File: src/rtl/info_packer_pkg.sv
// Shared types and constants for the info packer and the counter stage it feeds.
//   info_t         : one beat of up to NUM_LANE addresses, each lane qualified by vld
//   packer_state_e : packer FSM states (IDLE, WAIT for a pairing partner)
package info_packer_pkg;

   localparam int CNT_WIDTH = 4;
   localparam int ADDR_W    = 8;
   localparam int NUM_LANE  = 2;

   typedef struct packed {
      logic [NUM_LANE-1:0]             vld;
      logic [NUM_LANE-1:0][ADDR_W-1:0] addr;
   } info_t;

   typedef enum logic {
      IDLE = 1'b0,
      WAIT = 1'b1
   } packer_state_e;

endpackage

File: src/rtl/info_packer_if.sv
// Request/issue bus of the info packer.
//   en, flush       : issue enable and force-issue of a lone waiting entry
//   in_vld/in_addr  : request stream, accepted when in_rdy is high
//   info_o          : registered two-lane beat towards the counter
//   fill_o          : registered FIFO occupancy
// master = request source / beat consumer, slave = the packer itself.
interface info_packer_if #(
   parameter int DEPTH = 8
) ();
   import info_packer_pkg::*;

   localparam int FILL_W = $clog2(DEPTH + 1);

   logic              en;
   logic              flush;
   logic              in_vld;
   logic [ADDR_W-1:0] in_addr;
   logic              in_rdy;
   info_t             info_o;
   logic [FILL_W-1:0] fill_o;

   modport master (
      output en, flush, in_vld, in_addr,
      input  in_rdy, info_o, fill_o
   );

   modport slave (
      input  en, flush, in_vld, in_addr,
      output in_rdy, info_o, fill_o
   );

endinterface

File: src/rtl/info_packer_fifo.sv
// Address FIFO of the info packer: one write port, a two-entry head peek
// (head0 = oldest, head1 = next oldest) and a pop of 0..2 entries per cycle.
//   clk, rst            : clock and asynchronous active-low reset
//   push, push_addr     : write one entry (caller guarantees not full)
//   pop_cnt             : entries to remove this cycle (caller guarantees <= count)
//   head0, head1, count : peek data and registered occupancy
module info_fifo
   import info_packer_pkg::*;
#(
   parameter int DEPTH = 8,
   parameter int CNT_W = $clog2(DEPTH + 1)
) (
   input  logic              clk,
   input  logic              rst,
   input  logic              push,
   input  logic [ADDR_W-1:0] push_addr,
   input  logic [1:0]        pop_cnt,
   output logic [ADDR_W-1:0] head0,
   output logic [ADDR_W-1:0] head1,
   output logic [CNT_W-1:0]  count
);

   localparam int PTR_W = $clog2(DEPTH);

   logic [PTR_W-1:0]  wr_ptr_q, wr_ptr_d;
   logic [PTR_W-1:0]  rd_ptr_q, rd_ptr_d;
   logic [CNT_W-1:0]  count_q, count_d;
   logic [ADDR_W-1:0] mem_q [DEPTH];
   logic [ADDR_W-1:0] mem_d [DEPTH];

   // Pointers wrap naturally because DEPTH is a power of two; full/empty
   // are told apart by count, never by pointer equality.
   always_comb begin
      mem_d    = mem_q;
      wr_ptr_d = wr_ptr_q;
      if (push) begin
         mem_d[wr_ptr_q] = push_addr;
         wr_ptr_d        = wr_ptr_q + PTR_W'(1);
      end
      rd_ptr_d = rd_ptr_q + PTR_W'(pop_cnt);
      count_d  = count_q + CNT_W'(push) - CNT_W'(pop_cnt);
   end

   always_ff @(posedge clk or negedge rst) begin
      if (!rst) begin
         wr_ptr_q <= '0;
         rd_ptr_q <= '0;
         count_q  <= '0;
      end else begin
         wr_ptr_q <= wr_ptr_d;
         rd_ptr_q <= rd_ptr_d;
         count_q  <= count_d;
      end
   end

   // Storage needs no reset: only entries below count are ever observed.
   always_ff @(posedge clk) begin
      mem_q <= mem_d;
   end

   assign head0 = mem_q[rd_ptr_q];
   assign head1 = mem_q[rd_ptr_q + PTR_W'(1)];
   assign count = count_q;

endmodule

File: src/rtl/info_packer.sv
// Info packer: buffers single-address requests and issues them as dense
// two-lane beats, waiting up to TMO enabled cycles to pair a lone entry.
//   clk, rst : clock and asynchronous active-low reset
//   bus      : info_packer_if slave (en, flush, in_vld/in_addr/in_rdy, info_o, fill_o)
module info_packer
   import info_packer_pkg::*;
#(
   parameter int DEPTH = 8,
   parameter int TMO   = 3
) (
   input  logic         clk,
   input  logic         rst,
   info_packer_if.slave bus
);

   localparam int CNT_W = $clog2(DEPTH + 1);
   localparam int TMR_W = (TMO > 1) ? $clog2(TMO) : 1;
   localparam logic [TMR_W-1:0] TMR_LAST = (TMO > 0) ? TMR_W'(TMO - 1) : '0;

   packer_state_e     state_q, state_d;
   logic [TMR_W-1:0]  timer_q, timer_d;
   info_t             info_q, info_d;
   logic [1:0]        pop_cnt;
   logic [ADDR_W-1:0] head0, head1;
   logic [CNT_W-1:0]  count;
   logic              push;
   logic              single_go;

   // in_rdy looks only at the registered count, so a pop in the same cycle
   // does not free a slot early; it is held low throughout reset.
   assign bus.in_rdy = rst && (count != CNT_W'(DEPTH));
   assign push       = bus.in_vld && bus.in_rdy;

   info_fifo #(.DEPTH(DEPTH), .CNT_W(CNT_W)) u_fifo (
      .clk       (clk),
      .rst       (rst),
      .push      (push),
      .push_addr (bus.in_addr),
      .pop_cnt   (pop_cnt),
      .head0     (head0),
      .head1     (head1),
      .count     (count)
   );

   // A lone entry goes out single when waiting is disabled, when flushed,
   // or when it has already spent TMO enabled cycles in WAIT.
   always_comb begin
      if (state_q == IDLE) single_go = (TMO == 0) || bus.flush;
      else                 single_go = (timer_q == TMR_LAST) || bus.flush;
   end

   always_ff @(posedge clk or negedge rst) begin
      if (!rst) state_q <= IDLE;
      else      state_q <= state_d;
   end

   always_comb begin
      state_d = state_q;
      if (bus.en) begin
         if (count >= CNT_W'(2))      state_d = IDLE;
         else if (count == CNT_W'(1)) state_d = single_go ? IDLE : WAIT;
         else                         state_d = IDLE;
      end
   end

   // Issue logic: lane 0 always carries the oldest entry, so vld=2'b10 is
   // impossible; addr keeps its previous value in unused lanes.
   always_comb begin
      info_d     = info_q;
      info_d.vld = '0;
      pop_cnt    = 2'd0;
      timer_d    = timer_q;
      if (bus.en) begin
         if (count >= CNT_W'(2)) begin
            pop_cnt        = 2'd2;
            info_d.vld     = 2'b11;
            info_d.addr[0] = head0;
            info_d.addr[1] = head1;
            timer_d        = '0;
         end else if (count == CNT_W'(1)) begin
            if (single_go) begin
               pop_cnt        = 2'd1;
               info_d.vld     = 2'b01;
               info_d.addr[0] = head0;
               timer_d        = '0;
            end else if (state_q == IDLE) begin
               timer_d = '0;
            end else begin
               timer_d = timer_q + TMR_W'(1);
            end
         end else begin
            timer_d = '0;
         end
      end
   end

   always_ff @(posedge clk or negedge rst) begin
      if (!rst) begin
         timer_q <= '0;
         info_q  <= '0;
      end else begin
         timer_q <= timer_d;
         info_q  <= info_d;
      end
   end

   assign bus.info_o = info_q;
   assign bus.fill_o = count;

endmodule

File: src/flat_wrapper.sv
// flat-port wrapper written by rule: the top's interface ports become plain ports
module info_packer_flat import info_packer_pkg::*;
#(
   parameter int DEPTH = 8,
   parameter int TMO   = 3
)
  (clk, rst, bus_en, bus_flush, bus_in_vld, bus_in_addr, bus_in_rdy, bus_info_o, bus_fill_o);
  info_packer_if #(.DEPTH(DEPTH)) bus_i ();
  input  logic clk;
  input  logic rst;
  input wire logic [$bits(bus_i.en)-1:0] bus_en;
  input wire logic [$bits(bus_i.flush)-1:0] bus_flush;
  input wire logic [$bits(bus_i.in_vld)-1:0] bus_in_vld;
  input wire logic [$bits(bus_i.in_addr)-1:0] bus_in_addr;
  output wire logic [$bits(bus_i.in_rdy)-1:0] bus_in_rdy;
  output wire logic [$bits(bus_i.info_o)-1:0] bus_info_o;
  output wire logic [$bits(bus_i.fill_o)-1:0] bus_fill_o;
  assign bus_i.en = bus_en;
  assign bus_i.flush = bus_flush;
  assign bus_i.in_vld = bus_in_vld;
  assign bus_i.in_addr = bus_in_addr;
  assign bus_in_rdy = bus_i.in_rdy;
  assign bus_info_o = bus_i.info_o;
  assign bus_fill_o = bus_i.fill_o;
  info_packer #(.DEPTH(DEPTH), .TMO(TMO)) u_core (.clk(clk), .rst(rst), .bus(bus_i));
endmodule
File: config.mk
export PLATFORM = ihp-sg13g2
export DESIGN_NAME = info_packer_flat
export DESIGN_NICKNAME = d
export VERILOG_FILES = /design/src/rtl/info_packer_pkg.sv /design/src/rtl/info_packer_if.sv /design/src/rtl/info_packer_fifo.sv /design/src/rtl/info_packer.sv /design/src/flat_wrapper.sv
export SDC_FILE = /design/constraint.sdc
export NUM_CORES = 1
export LEC_CHECK = 0
export ABC_AREA = 1
export CORE_MARGIN = 20
export CORE_UTILIZATION = 60
export CTS_CLUSTER_DIAMETER = 200
export DETAILED_ROUTE_END_ITERATION = 8
export DONT_BUFFER_PORTS = 1
export PLACE_DENSITY_LB_ADDON = 0.15
export SETUP_SLACK_MARGIN = 0.05
export SYNTH_ARGS = -nofsm -noshare
export SYNTH_HDL_FRONTEND = slang
export SYNTH_HIERARCHICAL = 1
export SYNTH_SLANG_ARGS = --single-unit
File: constraint.sdc
create_clock -name clk -period 1.6 [get_ports clk]
set_input_delay 0 -clock clk [delete_from_list [all_inputs] [get_ports clk]]
set_output_delay 0 -clock clk [all_outputs]
set_load 0.005 [all_outputs]
* Word level (Yosys, flattened, before mapping)
Index checks and enable logic that the tools add are counted.
** Cells by class
- Add/subtract/negate cells :: 6
- $lt $le $gt $ge :: 5
- Eq/ne operators :: 3
- Reduce and logical (&&, ||, !) cells :: 8
- Bitwise logic cells :: 3
- Mux-type cells :: 27
** Operators with widths (count)
- 8-bit 2-to-1 mux :: 9
- 64-bit bitwise mux :: 1
- 8-bit binary-select mux with 3-bit select :: 2
- 8-bit demux with 3-bit select :: 1
- 18-bit 2-to-1 mux :: 1
- 2-bit 2-to-1 mux :: 8
- 4-bit >= comparator (second input constant) :: 3
- 3-bit NOT with 4-bit output :: 3
- 3-bit by 1-bit adder with 3-bit output (second input constant) :: 2
- 1-bit 2-to-1 mux :: 5
- 4-bit by 1-bit adder with 4-bit output :: 1
- 4-bit by 1-bit equality test with 1-bit output (second input constant) :: 1
- 4-bit by 2-bit >= comparator with 1-bit output (second input constant) :: 1
- 4-bit by 1-bit less-than comparator with 1-bit output (second input constant) :: 1
- 4-bit inequality test (second input constant) :: 1
- 2-bit nonzero test :: 2
- 4-bit by 2-bit subtractor with 4-bit output :: 1
- 3-bit by 2-bit adder with 3-bit output :: 1
- 1-bit logical AND :: 3
- 3-bit AND reduction :: 1
- 2-bit by 1-bit adder with 2-bit output (second input constant) :: 1
- 2-bit equality test (second input constant) :: 1
- 2-bit AND reduction :: 1
- 1-bit logical OR :: 1
** Word-level totals
- Input bits :: 13
- Register bits after elaboration :: 95
- Word-level logic and storage cells :: 68

* Depth between registers and ports, before layout
Gate-level depths: netlist of the first run.
- Depth after elaboration :: 8
- Depth in mapped cells :: 13

* By module
The synthesis of the first run kept the hierarchy.
** By module, submodules not included
- info_fifo :: instances 1, area an instance 6942.6 um^2, cells each 432
- info_packer :: instances 1, area an instance 1623.9 um^2, cells each 82

* Least setup slack after synthesis of the first run
No wires, ideal clock.
- Path type :: flip-flop to flip-flop
- Start point :: register u_core.u_fifo.count_q[2] (netlist: u_core/u_fifo/count[2])
- End point :: register u_core.u_fifo.count_q[3] (netlist: u_core/u_fifo/count[3])
- Data required time :: 1.482 ns
- Arrival :: 1.139 ns
- Path slack :: 0.343 ns
- Period minus slack after synthesis :: 1.257 ns
- Cell stages (with the launch flop) :: 13
- Path buffers :: 0
- Path through :: dfrbpq_1 -> nor2_2 -> nand2_2 -> nor2_2 -> nand2_2 -> inv_1 -> nor2b_1 -> nand2_1 -> a21oi_1 -> nand2_1 -> nand2_1 -> nand2_1 -> nand2_1
** On the way
- Longest elaborated chain between the ends :: 5
- Elaborated cells between the ends (all ways) :: 10
- Classes of those cells :: 2 x add/sub; 1 x order compare; 2 x eq/ne; 3 x mux; 2 x reduce/logical
** Ends and longest elaborated chain
- start: declaration :: line info_packer_fifo.sv:27 : logic [CNT_W-1:0] count_q, count_d;
- start signal: assignment :: line info_packer_fifo.sv:52 : count_q <= count_d;
- branches (longest 2 deep; another with 4-bit by 2-bit >= comparator with 1-bit output)
- 2-bit 2-to-1 mux (*) :: line info_packer.sv:74 : if (count >= CNT_W'(2)) begin
- 2-bit 2-to-1 mux (*) :: line info_packer.sv:73 : if (bus.en) begin
- net u_core.pop_cnt[0] :: line info_packer.sv:23 : logic [1:0] pop_cnt;
- 4-bit by 2-bit subtractor with 4-bit output (*) :: line info_packer_fifo.sv:41 : count_d = count_q + CNT_W'(push) - CNT_W'(pop_cnt);
- net u_core.u_fifo.count_d[3] :: line info_packer_fifo.sv:27
Mark *: on every way through the listed nets, which the timed path passes.
A chain may end at the register's enable or synchronous reset.

* Final worst setup path of the first run
- Start point :: register u_core.u_fifo.rd_ptr_q[1]
- End point :: register u_core.info_q (netlist bit u_core/bus.info_o[5])
** On the way
- Longest elaborated chain between the ends :: 7
** Ends and longest elaborated chain
- start: declaration :: line info_packer_fifo.sv:26 : logic [PTR_W-1:0] rd_ptr_q, rd_ptr_d;
- start signal: assignment :: line info_packer_fifo.sv:51 : rd_ptr_q <= rd_ptr_d;
- 3-bit NOT with 4-bit output (not written as such) (*) :: line info_packer_fifo.sv:61 : assign head0 = mem_q[rd_ptr_q];
- 8-bit binary-select mux with 3-bit select (*) :: line info_packer_fifo.sv:61
- 8-bit 2-to-1 mux (not written as such) (*) (2 in series) :: line info_packer_fifo.sv:61
- net u_core.head0[5] :: line info_packer.sv:24 : logic [ADDR_W-1:0] head0, head1;
- 8-bit 2-to-1 mux :: line info_packer.sv:81 : if (single_go) begin
- 8-bit 2-to-1 mux :: line info_packer.sv:80 : end else if (count == CNT_W'(1)) begin
- 8-bit 2-to-1 mux (*) :: line info_packer.sv:74
- end signal: assignment :: line info_packer.sv:103 : info_q <= info_d;
- end: declaration :: line info_packer.sv:22 : info_t info_q, info_d;
Mark *: on every way through the listed nets, which the timed path passes. The rest lies on a longest branch. The select of a mux whose other input is x is not followed.

==> impl_metrics.toml, run 1 <==
[status]
status = "finished with violations"
violations = "max-fanout violations"

[detailed_routing]
vias_per_cell = 6.40
wirelength_um = 17000
via_count = 4043
dr.pass1.iters = 5
ant_nets = 0
drc = 0
post_drt_wl_per_cell_um = 26.9
drt_iter0_markers = 311

[place]
post-place-ws_ns = 0.151
gpl.final_weighted_congestion = 0.540
dpl.cell_count = 595
dpl.hpwl_um = 12500
numPortBuffers = 0

[worst_hold_path]
hold_path.class = "in2reg"

[sta]
setup_slack_ns = 0.182
tightest_slew_ns = 0.232
setup_violations = 0
fmax_mhz = 705
fin_hold_ws_ns = 0.0361
period_share_pct = 88.6
rsz0062_at_grt = "yes"
skew_ns = 0.00552
drv_slew = 0
hold_viol_final = 0
setup-tns-final_ns = 0
slew_headroom_pct = 90.7
fin_crit_ns = 1.42
drv_fanout = 1

[floorplanning]
rows = 30
num_io_pins = 36
core_area_um2 = 13500
die_x_um = 159
start_util_pct = 63.5
taps = 0
dieArea_um2 = 25400
die_h_um = 159

[clock_tree]
clk_path_buf_depth = 2
cts_sinks = 95
htree_num_levels = 4
cts_root_buf = "buf_4"
cts_tree = "done"
clk_pin_slew_ns = 0.03
clock_latency_ns = 0.33
numCtsBuffers = 17

[finish]
drive_gt1_share_pct = 6.80
final_core_util_pct = 71.8
instances_no_fill = 632
syn_to_final_growth_pct = 13.2
nNetsFinal = 646
antenna_cells = 0
fill_cells = 603

[grt]
antenna_found_initial = 0
grt_pass1_vias = 3958
grt.total_usage_pct = 9.21
grt_pass1_wl_um = 26700
grt_start_max_net_pins = 32
grt-ovfl-total = 0

[synthesis]
yosysUniqueCellTypes = 32
synthCells = 514
yosysWarnings = 5
ys_ff_latch = 95
synth_top_area_share_pct = 54.3
synth_top_cell_by_area = "dfrbpq_1"
avgSynthCellArea_um2 = 16.7
netlist_area_um2 = 8570
synth_area_leaders = "dfrbpq_1, nand2_1, o21ai_1"
ys_seq_area_share_pct = 54.3

[setup_path]
cp-end-kind = "flop"
critPathArrivalTime_ns = 1.64
worstSetupPathType = "reg2reg"
cp.required_ns = 1.82
critPathLaunchType = "flop"
crit_fanout = 8

[pwr]
vdd_drop_max_v = 0.0137
power.leakage_nw = 298
power_density_nw_per_um2 = 966

[flow_run]
drv_cap = 0
-- what timing repair did --
item                       CTS  global route
resized for setup            0             4
setup endpoints to repair    0            26
hold buffers                13             0
setup buffers                0             1
hold endpoints to repair   106             0
-- cells by family after synthesis --
kind of cell              after synthesis  share of synthesized area [%]
xor gates and xnor gates               13                           2.20
other                                   1                         0.0847
and+or+nand+nor                       196                           19.1
DFF                                    95                           54.3
buffers and inverters                  67                           6.71
AOI/OAI and AO/OA                     134                           15.8
muxes                                   8                           1.69
-- stage by stage --
step | total power, W | cell area [um^2]
2_1_floorplan | 0.00716 | 9020
3_5_place_dp | 0.00798 | 9020
6_report | 0.00936 | 9700
4_1_cts | 0.00935 | 9630
5_1_grt | 0.00988 | 9700
3_3_place_gp | 0.00787 | 9020
-- Yosys cell counts (all sizes together) --
| master | n |
|---|---|
| buf | 25 |
| and3 | 6 |
| xor2 | 4 |
| nand2b | 6 |
| mux2 | 8 |
| a221oi | 16 |
| and2 | 1 |
| tiehi | 1 |
| nor2b | 21 |
| nand2 | 105 |
| nor3 | 2 |
| nor2 | 30 |
| nand3b | 1 |
| a22oi | 30 |
| and4 | 1 |
| a21oi | 22 |
| dfrbpq | 95 |
| xnor2 | 9 |
| nand3 | 14 |
| inv | 42 |
| nand4 | 1 |
| o21ai | 66 |
| nor4 | 8 |
-- flip-flops by register name (all words and copies together), names as in the netlist --
register                flops
u_core/u_fifo/rd_ptr_q      3
u_core/timer_q              2
u_core/bus.info_o          18
u_core/u_fifo/wr_ptr_q      3
u_core/u_fifo/count         4
u_core/state_q              1
u_core/u_fifo/mem_q        64
-- report_power, final --
group          internal [W]  switching, W  total [W]
Clock              0.000755      0.000562    0.00132
Combinational       0.00110       0.00159    0.00270
Sequential          0.00475      0.000600    0.00535
-- worst paths after layout --
path | from | end | slack [ns] | cells after the start
min reg2reg | u_core/timer_q[0]$_DFFE_PN0P_ | u_core/timer_q[0]$_DFFE_PN0P_ | 0.29 | 2
max | u_core/u_fifo/rd_ptr_q[1]$_DFF_PN0_ | u_core/bus.info_o[5]$_DFFE_PN0P_ | 0.18 | 8
max in group asynchronous | rst | u_core/u_fifo/wr_ptr_q[2]$_DFFE_PN0P_ | 0.88 | 3
min | rst | u_core/u_fifo/wr_ptr_q[1]$_DFFE_PN0P_ | 0.04 | 4
min in group asynchronous | rst | u_core/bus.info_o[7]$_DFFE_PN0P_ | 0.41 | 2
max reg2reg | u_core/u_fifo/rd_ptr_q[1]$_DFF_PN0_ | u_core/bus.info_o[5]$_DFFE_PN0P_ | 0.18 | 8
-- critical path, cell delays in order (launching register included) --
cell	delay, ns
dfrbpq_1	0.22
inv_1	0.10
nand2_2	0.17
inv_1	0.20
buf_2	0.18
a221oi_1	0.10
a22oi_1	0.20
nand2_1	0.10
nand2_1	0.04
-- final cells by class --
class | count | area, um^2 | share of cell area [%]
Tie cell | 64 | 464 | 4.79
Clock buffer | 17 | 392 | 4.04
Sequential cell | 95 | 4650 | 48.0
Multi-Input combinational cell | 351 | 3340 | 34.5
Inverter | 42 | 236 | 2.43
Timing Repair Buffer | 62 | 604 | 6.23
Clock inverter | 1 | 5.44 | 0.0561
-- routing by layer --
layer | GRT usage (%) | up-vias | wire, um
Metal4 | 0.426 | 9 | 1060
Metal2 | 22.7 | 1833 | 8350
Metal3 | 14.7 | 193 | 7470
Metal1 | - | 2008 | -
Metal5 | 0 | - | 107
-- layout by cell type, fill, tap and decap left out --
cell type	n
nand2b_1	5
and4_1	1
nand2b_2	1
buf_2	3
o21ai_1	66
dlygate4sd3_1	13
a221oi_1	16
nor2_2	5
inv_2	1
nand3_1	14
inv_4	1
nor2b_2	3
nor3_2	1
nand2_2	8
tiehi	64
xnor2_1	9
mux2_1	8
nand2_1	97
a22oi_1	30
and2_1	1
and3_1	6
nor2b_1	18
nand4_1	1
nand3b_1	1
nor4_1	8
nor3_1	1
buf_4	3
buf_8	17
xor2_1	4
dfrbpq_1	95
a21oi_1	22
nor2_1	25
inv_1	41
buf_1	43
Power figures use the tool's default switching activity.
==> run 2, diff against run 1 <==
--- a/config.mk
+++ b/config.mk
@@ -7,7 +7,7 @@
 export LEC_CHECK = 0
 export ABC_AREA = 1
 export CORE_MARGIN = 20
-export CORE_UTILIZATION = 60
+export CORE_UTILIZATION = 56
 export CTS_CLUSTER_DIAMETER = 200
 export DETAILED_ROUTE_END_ITERATION = 8
 export DONT_BUFFER_PORTS = 1
==> constraint.sdc (replaced) <==
create_clock -name clk -period 1.3 [get_ports clk]
set_input_delay 0 -clock clk [delete_from_list [all_inputs] [get_ports clk]]
set_output_delay 0 -clock clk [all_outputs]
set_load 0.005 [all_outputs]
==> run 2 against run 1 <==
Effect of this change: the flow still finishes with violations (max-fanout violations); hold slack better by 0.12 ns; core utilization is 2.7 points lower; routed wire length is 5.3% higher; fmax is 13% higher; first-iteration DRC count is 17% lower; power is 30% higher; combinational power is 46% higher; via count is 0.84% higher; die area is 5.3% higher; sequential share of layout area is 2.8 points lower; clock power is 25% higher.
==> impl_metrics.toml, run 2 (synthesis results as in run 1) <==
[clock_tree]
clock_latency_ns = 0.34
cts_tree = "done"
clk_pin_slew_ns = 0.04
htree_num_levels = 4
numCtsBuffers = 17
clk_path_buf_depth = 2
cts_sinks = 95
cts_root_buf = "buf_4"

[sta]
slew_headroom_pct = 89.3
drv_slew = 0
hold_viol_final = 0
setup_violations = 0
setup_slack_ns = 0.0481
period_share_pct = 96.3
fmax_mhz = 799
skew_ns = 0.00691
fin_crit_ns = 1.25
drv_fanout = 1
tightest_slew_ns = 0.268
rsz0062_at_grt = "yes"

[finish]
mostFrequentLayoutCell = "nand2_1"
antenna_cells = 0
nNetsFinal = 688
final_cell_area_um2 = 10300
final_cell_mix = "nand2_1, dfrbpq_1, o21ai_1"
final_core_util_pct = 69.1
largest_reg_flops = 64
largest-register = "u_core/u_fifo/mem_q"
syn_to_final_growth_pct = 20.4
drive_gt1_share_pct = 13.6

[setup_path]
reg2reg_slack_ns = 0.05
crit_path_frequent_cell = "buf_1"
crit_fanout = 4
cp.required_ns = 1.51
critPathLaunchType = "flop"
critPathArrivalTime_ns = 1.46
worstSetupPathType = "reg2reg"
crit_path_top_delay_cell = "dfrbpq_2"
rr_startpoint = "u_core/u_fifo/count[1]$_DFF_PN0_"
cp-end-kind = "flop"
reg2reg_to = "u_core/u_fifo/count[1]$_DFF_PN0_"
slowest_delay_ns = 0.20
rr_worst_depth = 11
path_cells = "nor2_2 -> nand2_2 -> nor2_2 -> nand2_2 -> inv_4 -> xnor2_1 -> nor2b_2 -> buf_1 -> buf_1 -> buf_1 -> xnor2_1"

[grt]
grt.total_usage_pct = 8.93
antenna_found_initial = 0
grt_start_max_net_pins = 32
grt-ovfl-total = 0
grt_pass1_vias = 4019
grt_pass1_wl_um = 26800

[worst_hold_path]
hold_depth = 3
hp-start = "bus_in_addr[7]"
hold_end = "u_core/u_fifo/mem_q[23]$_DFFE_PP_"
hold_path.class = "in2reg"

[floorplanning]
start_util_pct = 57.4
num_io_pins = 36
die_x_um = 164
rows = 32
taps = 0
die_h_um = 164
dieArea_um2 = 26800
core_area_um2 = 14900

[detailed_routing]
vias_per_cell = 6.05
post_drt_wl_per_cell_um = 26.5
drc = 0
ant_nets = 0
drt_iter0_markers = 257
via_count = 4077
dr.pass1.iters = 4
wirelength_um = 17900

[place]
dpl.hpwl_um = 13100
numPortBuffers = 0
gpl.final_weighted_congestion = 0.468
post-place-ws_ns = -0.0536
dpl-instance-area_um2 = 9290

[flow_run]
drv_cap = 0

[pwr]
power_density_nw_per_um2 = 1180
power.leakage_nw = 344
vdd_drop_max_v = 0.0170

[status]
violations = "max-fanout violations"
status = "finished with violations"
[run 2: changes by cell type in the layout (fill, tap and decap cells not counted), moves of 4 or more]
cell | previous run | this run
buf_8 | 17 | 27
dfrbpq_1 | 95 | 90
buf_2 | 3 | 18
dfrbpq_2 | 0 | 5
inv_1 | 41 | 37
buf_1 | 43 | 56
[run 2: per-stage QoR]
step,TNS [ns],hold slack [ns],total power (W),cells
detailed placement,-0.198,0.0832,0.0101,615
global route,-0.0253,0.128,0.0128,674
CTS,0,0.150,0.0119,648
finish,0,0.161,0.0121,674
floorplan,0,0.0666,0.00881,577
global placement,0,0.0809,0.00997,615
[run 2: routing by layer]
layer / up-vias / global-route usage, % / routed length, um
Metal3: 119 / 14.9 / 8140
Metal2: 1863 / 21.5 / 9060
Metal1: 2091 / - / -
Metal4: 4 / 0 / 668
Metal5: - / 0 / 9
[run 2: worst max path at each step]
stage / startpoint / to / slack, ns / cells past startpoint
finish: u_core/u_fifo/count[1]$_DFF_PN0_ / u_core/u_fifo/count[1]$_DFF_PN0_ / 0.05 / 11
global placement: u_core/u_fifo/count[1]$_DFF_PN0_ / u_core/u_fifo/count[3]$_DFF_PN0_ / 0.01 / 12
CTS: u_core/u_fifo/rd_ptr_q[1]$_DFF_PN0_ / u_core/bus.info_o[2]$_DFFE_PN0P_ / 0.06 / 8
floorplan: u_core/u_fifo/count[2]$_DFF_PN0_ / u_core/u_fifo/count[3]$_DFF_PN0_ / 0.06 / 12
global route: u_core/u_fifo/count[3]$_DFF_PN0_ / u_core/u_fifo/mem_q[15]$_DFFE_PP_ / -0.009 / 9
detailed placement: u_core/u_fifo/count[1]$_DFF_PN0_ / u_core/u_fifo/mem_q[24]$_DFFE_PP_ / -0.05 / 7
[run 2: area by class of cell]
cell class              instances  area [um^2]
fillers                       754         4610
flip-flops and latches         95         4660
multi-input cells             351         3410
tie cells                      64          464
clock inverters                 1         5.44
inverters                      42          250
clock buffers                  17          392
repair buffers                104         1130
[run 2: where the power goes]
part | internal, W | switching [W] | total [W]
Sequential | 0.00586 | 0.000692 | 0.00655
Clock | 0.000930 | 0.000715 | 0.00165
Combinational | 0.00173 | 0.00221 | 0.00393
Total | 0.00851 | 0.00361 | 0.0121
[run 2: critical path: cells and delay by family (launching register included)]
family,cells,cell delay [ns]
flops,1,0.20
xor+xnor,2,0.18
simple gates,5,0.40
buf+inv,4,0.33
[run 2: what timing repair did]
item,4_1_cts,5_1_grt
hold buffers,14,0
setup buffers,1,21
pin swaps,3,14
resized for setup,9,35
hold endpoints to repair,103,0
endpoints found under the setup margin,43,70
==> run 3, diff against run 2 <==
--- a/config.mk
+++ b/config.mk
@@ -7,7 +7,7 @@
 export LEC_CHECK = 0
 export ABC_AREA = 1
 export CORE_MARGIN = 20
-export CORE_UTILIZATION = 56
+export CORE_UTILIZATION = 55
 export CTS_CLUSTER_DIAMETER = 200
 export DETAILED_ROUTE_END_ITERATION = 8
 export DONT_BUFFER_PORTS = 1
==> run 3 against run 2 <==
Effect of this change: the flow still finishes with violations (max-fanout violations); largest power group unchanged; register-to-register slack improved by 0.03 ns; clock power about the same; setup slack improved by 0.032 ns; critical path type unchanged; critical endpoint is now u_core/bus.info_o[5]$_DFFE_PN0P_; highest routed layer is now Metal4.
==> impl_metrics.toml, run 3 (synthesis results as in run 1) <==
[status]
status = "finished with violations"
violations = "max-fanout violations"

[sta]
drv_fanout = 1
fmax_mhz = 820
setup-tns-final_ns = 0
fin_hold_ws_ns = 0.0174
setup_violations = 0
tightest_slew_ns = 0.226
hold_viol_final = 0
period_share_pct = 93.8
slew_headroom_pct = 91.0
skew_ns = 0.00378
rsz0062_at_grt = "yes"
drv_slew = 0
fin_crit_ns = 1.22

[finish]
nNetsFinal = 672
instances_no_fill = 658
antenna_cells = 0
largest-register = "u_core/u_fifo/mem_q"
fill_cells = 718
mostFrequentLayoutCell = "nand2_1"
seq_area_um2 = 4660
drive_gt1_share_pct = 12.5
largest_reg_flops = 64
syn_to_final_growth_pct = 18.1
final_cell_mix = "nand2_1, dfrbpq_1, o21ai_1"
multiInputGateArea_um2 = 3380

[detailed_routing]
drt_iter0_markers = 345
wirelength_um = 17100
ant_nets = 0
dr.pass1.iters = 4
metal4RoutedLength_um = 882
via_count = 4039
post_drt_wl_per_cell_um = 26.0
wl_metal2_um = 8300
wl_metal3_um = 7910
vias_per_cell = 6.14
drc = 0

[floorplanning]
dieArea_um2 = 27200
die_h_um = 165
rows = 32
die_x_um = 165
taps = 0
start_util_pct = 57.0
core_area_um2 = 15000
num_io_pins = 36

[setup_path]
rr_startpoint = "u_core/u_fifo/rd_ptr_q[0]$_DFF_PN0_"
crit_path_top_delay_cell = "dfrbpq_2"
cp-end-kind = "flop"
slowest_delay_ns = 0.22
crit_path_frequent_cell = "nand2_1"
crit_start = "u_core/u_fifo/rd_ptr_q[0]$_DFF_PN0_"
critPathArrivalTime_ns = 1.44
critPathLaunchType = "flop"
worstSetupPathType = "reg2reg"
cp.required_ns = 1.52
path_cells = "nor2_2 -> buf_2 -> buf_1 -> a221oi_1 -> a22oi_1 -> nand2_1 -> nand2_1"
crit_fanout = 8

[grt]
grt_pass1_vias = 3957
grt-ovfl-total = 0
antenna_found_initial = 0
grt.total_usage_pct = 8.62
grt_pass1_wl_um = 26100
grt_start_max_net_pins = 32

[worst_hold_path]
hp-start = "rst"
hold_path.class = "in2reg"

[clock_tree]
numCtsBuffers = 17
cts_sinks = 95
cts_tree = "done"
clock_latency_ns = 0.34
clk_pin_slew_ns = 0.03
clk_path_buf_depth = 2
htree_num_levels = 4
cts_root_buf = "buf_4"

[place]
gpl.final_weighted_congestion = 0.484
numPortBuffers = 0
dpl.hpwl_um = 12700
dpl.cell_count = 611

[flow_run]
drv_cap = 0

[pwr]
vdd_drop_max_v = 0.0188
power.leakage_nw = 369
power_density_nw_per_um2 = 1180
==> run 3: changes by cell type in the layout (fill, tap and decap cells not counted), sizes merged <==
cell / previous run / this run
buf: 107 / 92
dlygate4sd3: 14 / 13
==> run 3: routing by layer <==
layer,share of wire (%),track usage (%),vias to the layer above
Metal1,-,-,2057
Metal2,49,20.6,1822
Metal3,46,14.2,160
Metal4,5.2,0.389,0
Metal5,0,0,-
==> run 3: repair_timing <==
item,CTS,global route
resized for setup,9,31
setup endpoints to repair,51,74
setup buffers,1,10
gates cloned,0,0
hold endpoints to repair,103,8
pin swaps,0,8
hold buffers,12,1
==> run 3: final cells by class <==
type,count,share of cell area (%)
Tie cell,64,4.59
Inverter,42,2.49
Clock inverter,1,0.0538
Timing Repair Buffer,88,9.50
Clock buffer,17,3.87
Multi-Input combinational cell,351,33.4
Sequential cell,95,46.1
==> run 3: power breakdown <==
part	total [W]	switching [W]	internal (W)
Clock	0.00165	0.000721	0.000931
Sequential	0.00659	0.000729	0.00586
Combinational	0.00369	0.00208	0.00160
==> run 3: final timing paths <==
path / depth (start not counted) / slack [ns] / endpoint
worst max-delay path: 7 / 0.08 / u_core/bus.info_o[5]$_DFFE_PN0P_
worst min-delay path: 4 / 0.02 / u_core/u_fifo/wr_ptr_q[1]$_DFFE_PN0P_
worst max register to register: 7 / 0.08 / u_core/bus.info_o[5]$_DFFE_PN0P_
worst min register to register: 2 / 0.31 / u_core/timer_q[0]$_DFFE_PN0P_
max in group asynchronous: 4 / 0.43 / u_core/u_fifo/wr_ptr_q[0]$_DFFE_PN0P_
min in group asynchronous: 2 / 0.33 / u_core/u_fifo/wr_ptr_q[2]$_DFFE_PN0P_
==> run 3: stage by stage <==
| stage | total power, W | cell area, um^2 | util (%) | setup slack, ns |
|---|---|---|---|---|
| after floorplan | 0.00881 | 9030 | - | 0.0562 |
| after global placement | 0.00985 | 9190 | 61.1 | 0.0160 |
| after detailed placement | 0.00999 | 9190 | 61.1 | -0.0797 |
| after CTS | 0.0117 | 9820 | 65.3 | 0.0455 |
| after global routing | 0.0125 | 10100 | 67.3 | 0.0282 |
| final | 0.0119 | 10100 | 67.3 | 0.0802 |
==> run 3: critical path: cells and delay by family (launching register included) <==
kind,cells,cell delay (ns)
AO/OA/AOI/OAI,2,0.31
buffers and inverters,2,0.28
AND/OR/NAND/NOR,3,0.28
flip-flops,1,0.22
